File: src/rtl/lm75_temp_poller_if.sv
// Request/result bundle between the LM75 poller and the I2C master it drives.
// The poller uses the master modport; the I2C master side uses the slave modport.
interface lm75_temp_poller_if;
    logic        mst_ready;
    logic        mst_start;
    logic        mst_rw;
    logic [6:0]  mst_slv_addr;
    logic [7:0]  mst_reg_addr;
    logic        mst_rd_valid;
    logic [15:0] mst_rd_data;
    logic        mst_nack;

    modport master (
        input  mst_ready, mst_rd_valid, mst_rd_data, mst_nack,
        output mst_start, mst_rw, mst_slv_addr, mst_reg_addr
    );

    modport slave (
        output mst_ready, mst_rd_valid, mst_rd_data, mst_nack,
        input  mst_start, mst_rw, mst_slv_addr, mst_reg_addr
    );
endinterface

File: src/rtl/lm75_temp_poller.sv
// Periodic LM75 temperature reader: one 2-byte read of register 0x00 per poll
// interval, with min/max tracking, hysteretic over-temperature alarm and error count.
module lm75_temp_poller #(
    parameter int                POLL_CYCLES    = 1000000,
    parameter int                TIMEOUT_CYCLES = 200000,
    parameter logic [6:0]        SLV_ADDR       = 7'h48,
    parameter logic signed [8:0] T_OS           = 9'sd160,
    parameter logic signed [8:0] T_HYST         = 9'sd150
) (
    input  logic                clk,
    input  logic                rst,
    input  logic                enable,
    lm75_temp_poller_if.master  bus,
    output logic                busy,
    output logic [8:0]          temp_half,
    output logic                temp_valid,
    output logic [8:0]          temp_min,
    output logic [8:0]          temp_max,
    output logic                alarm,
    output logic [7:0]          err_count
);

    localparam int PW = $clog2(POLL_CYCLES);
    localparam int TW = $clog2(TIMEOUT_CYCLES + 1);
    // Loaded on the start cycle so that the next start lands exactly POLL_CYCLES later.
    localparam logic [PW-1:0] POLL_LOAD = PW'(POLL_CYCLES - 2);
    localparam logic [TW-1:0] TMO_LOAD  = TW'(TIMEOUT_CYCLES - 1);

    typedef enum logic [2:0] {
        IDLE      = 3'd0,
        ISSUE     = 3'd1,
        WAIT_DONE = 3'd2,
        UPDATE    = 3'd3,
        WAIT_POLL = 3'd4
    } state_t;

    state_t             state_q, state_d;
    logic [PW-1:0]      poll_q, poll_d;
    logic [TW-1:0]      tmo_q, tmo_d;
    logic               start_q, start_d;
    logic               busy_q, busy_d;
    logic signed [8:0]  sample_q, sample_d;
    logic signed [8:0]  temp_q, temp_d;
    logic               valid_q, valid_d;
    logic signed [8:0]  min_q, min_d;
    logic signed [8:0]  max_q, max_d;
    logic               alarm_q, alarm_d;
    logic               have_q, have_d;
    logic [7:0]         err_q, err_d;
    logic               unused_rd_lsbs;

    function automatic logic [7:0] sat_inc(input logic [7:0] v);
        return (v != 8'hFF) ? (v + 8'd1) : v;
    endfunction

    assign unused_rd_lsbs   = ^bus.mst_rd_data[6:0];
    assign bus.mst_start    = start_q;
    assign bus.mst_rw       = 1'b1;
    assign bus.mst_slv_addr = SLV_ADDR;
    assign bus.mst_reg_addr = 8'h00;
    assign busy             = busy_q;
    assign temp_half        = temp_q;
    assign temp_valid       = valid_q;
    assign temp_min         = min_q;
    assign temp_max         = max_q;
    assign alarm            = alarm_q;
    assign err_count        = err_q;

    // Next-state and datapath decode for the poll sequencer.
    always_comb begin
        state_d  = state_q;
        poll_d   = (poll_q != '0) ? (poll_q - PW'(1)) : poll_q;
        tmo_d    = (tmo_q != '0) ? (tmo_q - TW'(1)) : tmo_q;
        start_d  = 1'b0;
        busy_d   = busy_q;
        sample_d = sample_q;
        temp_d   = temp_q;
        valid_d  = 1'b0;
        min_d    = min_q;
        max_d    = max_q;
        alarm_d  = alarm_q;
        have_d   = have_q;
        err_d    = err_q;
        case (state_q)
            IDLE: begin
                if (enable) begin
                    state_d = ISSUE;
                end else begin
                    state_d = IDLE;
                end
            end
            ISSUE: begin
                if (!enable) begin
                    state_d = IDLE;
                end else if (bus.mst_ready) begin
                    start_d = 1'b1;
                    busy_d  = 1'b1;
                    poll_d  = POLL_LOAD;
                    tmo_d   = TMO_LOAD;
                    state_d = WAIT_DONE;
                end else begin
                    state_d = ISSUE;
                end
            end
            WAIT_DONE: begin
                // NACK outranks a same-cycle read result.
                if (bus.mst_nack) begin
                    err_d   = sat_inc(err_q);
                    busy_d  = 1'b0;
                    state_d = WAIT_POLL;
                end else if (bus.mst_rd_valid) begin
                    sample_d = bus.mst_rd_data[15:7];
                    busy_d   = 1'b0;
                    state_d  = UPDATE;
                end else if (tmo_q == '0) begin
                    err_d   = sat_inc(err_q);
                    busy_d  = 1'b0;
                    state_d = WAIT_POLL;
                end else begin
                    state_d = WAIT_DONE;
                end
            end
            UPDATE: begin
                temp_d  = sample_q;
                valid_d = 1'b1;
                if (!have_q) begin
                    min_d  = sample_q;
                    max_d  = sample_q;
                    have_d = 1'b1;
                end else begin
                    min_d = (sample_q < min_q) ? sample_q : min_q;
                    max_d = (sample_q > max_q) ? sample_q : max_q;
                end
                if (sample_q >= T_OS) begin
                    alarm_d = 1'b1;
                end else if (sample_q < T_HYST) begin
                    alarm_d = 1'b0;
                end else begin
                    alarm_d = alarm_q;
                end
                state_d = WAIT_POLL;
            end
            WAIT_POLL: begin
                if (poll_q == '0) begin
                    state_d = enable ? ISSUE : IDLE;
                end else begin
                    state_d = WAIT_POLL;
                end
            end
            default: begin
                state_d = IDLE;
            end
        endcase
    end

    // State and output registers.
    always_ff @(posedge clk or posedge rst) begin
        if (rst) begin
            state_q  <= IDLE;
            poll_q   <= '0;
            tmo_q    <= '0;
            start_q  <= 1'b0;
            busy_q   <= 1'b0;
            sample_q <= 9'sd0;
            temp_q   <= 9'sd0;
            valid_q  <= 1'b0;
            min_q    <= 9'sd0;
            max_q    <= 9'sd0;
            alarm_q  <= 1'b0;
            have_q   <= 1'b0;
            err_q    <= 8'd0;
        end else begin
            state_q  <= state_d;
            poll_q   <= poll_d;
            tmo_q    <= tmo_d;
            start_q  <= start_d;
            busy_q   <= busy_d;
            sample_q <= sample_d;
            temp_q   <= temp_d;
            valid_q  <= valid_d;
            min_q    <= min_d;
            max_q    <= max_d;
            alarm_q  <= alarm_d;
            have_q   <= have_d;
            err_q    <= err_d;
        end
    end

endmodule

File: src/flat_wrapper.sv
// flat-port wrapper written by rule: the top's interface ports become plain ports
module lm75_temp_poller_flat 
#(
    parameter int                POLL_CYCLES    = 1000000,
    parameter int                TIMEOUT_CYCLES = 200000,
    parameter logic [6:0]        SLV_ADDR       = 7'h48,
    parameter logic signed [8:0] T_OS           = 9'sd160,
    parameter logic signed [8:0] T_HYST         = 9'sd150
)
  (clk, rst, enable, busy, temp_half, temp_valid, temp_min, temp_max, alarm, err_count, bus_mst_ready, bus_mst_rd_valid, bus_mst_rd_data, bus_mst_nack, bus_mst_start, bus_mst_rw, bus_mst_slv_addr, bus_mst_reg_addr);
  lm75_temp_poller_if bus_i ();
  input  logic clk;
  input  logic rst;
  input  logic enable;
  output logic busy;
  output logic [8:0] temp_half;
  output logic temp_valid;
  output logic [8:0] temp_min;
  output logic [8:0] temp_max;
  output logic alarm;
  output logic [7:0] err_count;
  input wire logic [$bits(bus_i.mst_ready)-1:0] bus_mst_ready;
  input wire logic [$bits(bus_i.mst_rd_valid)-1:0] bus_mst_rd_valid;
  input wire logic [$bits(bus_i.mst_rd_data)-1:0] bus_mst_rd_data;
  input wire logic [$bits(bus_i.mst_nack)-1:0] bus_mst_nack;
  output wire logic [$bits(bus_i.mst_start)-1:0] bus_mst_start;
  output wire logic [$bits(bus_i.mst_rw)-1:0] bus_mst_rw;
  output wire logic [$bits(bus_i.mst_slv_addr)-1:0] bus_mst_slv_addr;
  output wire logic [$bits(bus_i.mst_reg_addr)-1:0] bus_mst_reg_addr;
  assign bus_i.mst_ready = bus_mst_ready;
  assign bus_i.mst_rd_valid = bus_mst_rd_valid;
  assign bus_i.mst_rd_data = bus_mst_rd_data;
  assign bus_i.mst_nack = bus_mst_nack;
  assign bus_mst_start = bus_i.mst_start;
  assign bus_mst_rw = bus_i.mst_rw;
  assign bus_mst_slv_addr = bus_i.mst_slv_addr;
  assign bus_mst_reg_addr = bus_i.mst_reg_addr;
  lm75_temp_poller #(.POLL_CYCLES(POLL_CYCLES), .TIMEOUT_CYCLES(TIMEOUT_CYCLES), .SLV_ADDR(SLV_ADDR), .T_OS(T_OS), .T_HYST(T_HYST)) u_core (.clk(clk), .rst(rst), .enable(enable), .bus(bus_i), .busy(busy), .temp_half(temp_half), .temp_valid(temp_valid), .temp_min(temp_min), .temp_max(temp_max), .alarm(alarm), .err_count(err_count));
endmodule
File: config.mk
export PLATFORM = asap7
export DESIGN_NAME = lm75_temp_poller_flat
export DESIGN_NICKNAME = d
export VERILOG_FILES = /design/src/rtl/lm75_temp_poller_if.sv /design/src/rtl/lm75_temp_poller.sv /design/src/flat_wrapper.sv
export SDC_FILE = /design/constraint.sdc
export NUM_CORES = 1
export LEC_CHECK = 0
export ABC_AREA = 1
export BUFFER_PORTS_ARGS = -buffer_cell BUFx2_ASAP7_75t_R
export CAP_MARGIN = 20
export CORE_AREA = 1 1 13.8 14
export CORNER = BC
export CTS_BUF_LIST = BUFx4_ASAP7_75t_R BUFx8_ASAP7_75t_R BUFx16f_ASAP7_75t_R
export CTS_CLUSTER_SIZE = 40
export DETAILED_ROUTE_END_ITERATION = 8
export DIE_AREA = 0 0 14.8 15
export PLACE_DENSITY = 0.68
export SLEW_MARGIN = 20
export SYNTH_ARGS = -nofsm -noshare
export SYNTH_HDL_FRONTEND = slang
export SYNTH_SLANG_ARGS = --single-unit
File: constraint.sdc
# times in ps, capacitances in fF
create_clock -name clk -period 640 [get_ports clk]
set_input_delay 96 -clock clk [delete_from_list [all_inputs] [get_ports clk]]
set_output_delay 96 -clock clk [all_outputs]
set_load 1 [all_outputs]
==> results_dict.tcl <==
set metrics [dict create \
    path_max_fanout 25 \
    fp.coreArea_sq_um 162 \
    setup_viol 0 \
    area_delta_synth_final_pct 12.0 \
    combPwrFrac_pct 49.1 \
    synth_cell_type_count 42 \
    finalNetCount 715 \
    multi_input_area_sq_um 38.6 \
    gr-usage-all-layers_pct 7.64 \
    cp-start-kind "flip-flop" \
    critPathRequiredTime_ps 683 \
    place_hpwl_um 993 \
    io_pins 77 \
    yosys_register_bits 90 \
    grt-ovfl-total 0 \
    p_leak_nw 43.8 \
    clock.fmax_mhz 3310 \
    cts_resized 0 \
    antenna_cells 0 \
    routedLengthm2_um 529 \
    drt-initial-drc-count 102 \
    yosys-top-cells-area "DFFASRHQNx1 (42%), NAND2x1 (6.6%), AO21x1 (6.0%), NAND3x1 (6.0%), OAI21x1 (5.9%)" \
    yosys.area.top_type "DFFASRHQNx1" \
    dpl_cell_area_sq_um 88.5 \
    post-cts-setup-buffers 0 \
    finalWorstSetupSlack_ps 338 \
    syn_inst 560 \
    die_w_um 14.8 \
    grt_pass1_wl_um 2210 \
    wl_m3_um 656 \
    cts_tree "built" \
    clock-sinks 90 \
    drc_errors 0 \
    synthArstFlopShare_pct 100 \
    stdcell_area_sq_um 90.1 \
    seqCellArea_sq_um 34.1 \
    worstPathArrival_ps 345 \
    seq_power_share_pct 38.7 \
    power.density_mw_per_mm2 11300 \
    h-tree-depth 3 \
    io_buffers 53 \
    hold_viol 0 \
    max_slew_margin_pct 45.2 \
    grt_setup_unrepaired "false" \
    tns_ps 0 \
    numCtsBuffers 9 \
    final_layout_size_suffix_gt1_share_pct 23.5 \
    slew_violations 0 \
    routed-wl-m4_um 104 \
    die_height_um 15 \
    wirelength_um 1340 \
    synth_area_sq_um 80.4 \
    place_ws_ps 313 \
    layout.cells.non_filler 792 \
    min_period_ps 302 \
    switchingPower_w 0.000455 \
    drt_pass1_iterations 4 \
    std_cell_rows 47 \
    end_kind "flip-flop" \
    max_cap_violations 0 \
    skew_ps 3.63 \
    synth.top_cell.area_share_pct 42.4 \
    ys_warn_count 1 \
    fill_cells 935 \
    routed_via_density 6.29 \
    clock_latency_ps 49 \
    switching_share_pct 44.6 \
    clk_path_buf_depth 2 \
    status "completed" \
    finish.utilization_pct 55.7 \
    wl_per_cell_um 1.69 \
    p_clk_share_pct 12.2 \
    dieArea_sq_um 222 \
    dp.cells 776 \
    ys.flop_type "DFFASRHQNx1" \
    hold_class "reg -> reg" \
    grt_max_degree 52 \
    ir_drop_v 0.00319 \
    synthTopCellsByCount "DFFASRHQNx1 (90), INVx1 (68), NAND2x1 (61)" \
    syn_area_per_cell_sq_um 0.144 \
    root_buffer "BUFx4" \
    intPower_w 0.000564 \
    vias 4980 \
    ant_nets 0 \
    fin_crit_sh_pct 47.2 \
    grt_pass1_vias 4776 \
    worstMarginPinSlew_ps 175 \
    gp_congestion 0.535 \
    clk_pin_slew_worst_paths_ps 20 \
    cts_hold_buf 0 \
    synth_most_common_cell "DFFASRHQNx1" \
    ys_seq_area_share_pct 42.4 \
    criticalPathCategory "reg -> reg" \
    start_util_pct 49.7 \
]
==> stage by stage <==
stage / hold WS [ps] / total power, W
floorplan: 36.9 / 0.000840
global placement: 37.8 / 0.000894
detailed placement: 38.8 / 0.000902
CTS: 39.0 / 0.00102
global route: 40.2 / 0.00106
finish: 38.7 / 0.00102
==> per-layer routing <==
metal  global-route usage, %  vias up  part of all wire (%)
M5                      2.84        0                   3.4
M1                         -     1922                     -
M4                      2.19       41                   7.8
M6                         0        0                     0
M7                         0        -                     0
M2                      17.7     2815                    40
M3                      14.8      202                    49
==> power by group through the flow <==
stage / logic (W) / clock network [W] / registers (W)
floorplan: 0.000466 / 0 / 0.000374
global placement: 0.000496 / 0 / 0.000398
detailed placement: 0.000502 / 0 / 0.000400
CTS: 0.000503 / 0.000128 / 0.000394
global route: 0.000525 / 0.000133 / 0.000400
finish: 0.000500 / 0.000125 / 0.000394
==> cell families after synthesis <==
family | count (synthesis) | share of synthesized area [%]
flip-flops | 90 | 42.4
XOR/XNOR | 14 | 2.81
adder cells (fa/ha/maj) | 4 | 0.653
buffers and inverters | 124 | 9.52
AND/OR/NAND/NOR | 196 | 27.5
AO/OA/AOI/OAI | 130 | 17.0
other | 2 | 0.109
==> cells in the final DEF, fill, tap and decap left out, drive strengths merged <==
master     instances
AOI211             1
OA21               6
OAI22              1
OR4                1
NAND3             34
TIEHI             93
AND4               3
AO32               5
OA211              2
AOI22              3
XOR2              10
AND3              17
XNOR2              4
BUF               67
AO21              55
TIELO             13
NOR2              48
AND2              10
OR2                3
DFFASRHQN         90
AOI21             16
NOR3               1
OAI21             41
INV               91
NAND2             79
MAJ                4
==> cell type report <==
type / count / area share (%)
well taps: 94 / 3.04
multi-input cells: 344 / 42.8
inverters: 87 / 4.87
clock inverters: 4 / 0.356
repair buffers: 55 / 4.48
flip-flops and latches: 90 / 37.9
tie cells: 106 / 5.15
clock buffers: 12 / 1.44
==> flip-flops by register name (all words and copies together) (netlist names) <==
register and cells:
u_core.temp_max 9, u_core.poll_q 20, u_core.have_q 1, u_core.alarm 1, u_core.temp_valid 1, u_core.bus.mst_start 1, u_core.temp_min 9, u_core.err_count 8
u_core.temp_half 9, u_core.tmo_q 18, u_core.sample_q 9, u_core.state_q 3, u_core.busy 1
==> path summary, 6_finish.rpt <==
check                      slack, ps               from  depth (start not counted)           endpoint
max                              338  u_core.state_q[0]                          5  u_core.poll_q[12]
min in group asynchronous         78                rst                          2  u_core.temp_valid
max reg2reg                      338  u_core.state_q[0]                          5  u_core.poll_q[12]
min                               39    u_core.tmo_q[3]                          1    u_core.tmo_q[3]
min reg2reg                       39    u_core.tmo_q[3]                          1    u_core.tmo_q[3]
max in group asynchronous        458                rst                          3   u_core.tmo_q[14]
==> critical path, cell delays in order (launching register included) <==
cell and delay [ps]:
DFFASRHQNx1 48, INVx1 15, AND3x1 22, AND3x1 72
INVx2 74, OA211x2 57
(Power assumes the default switching activity.)
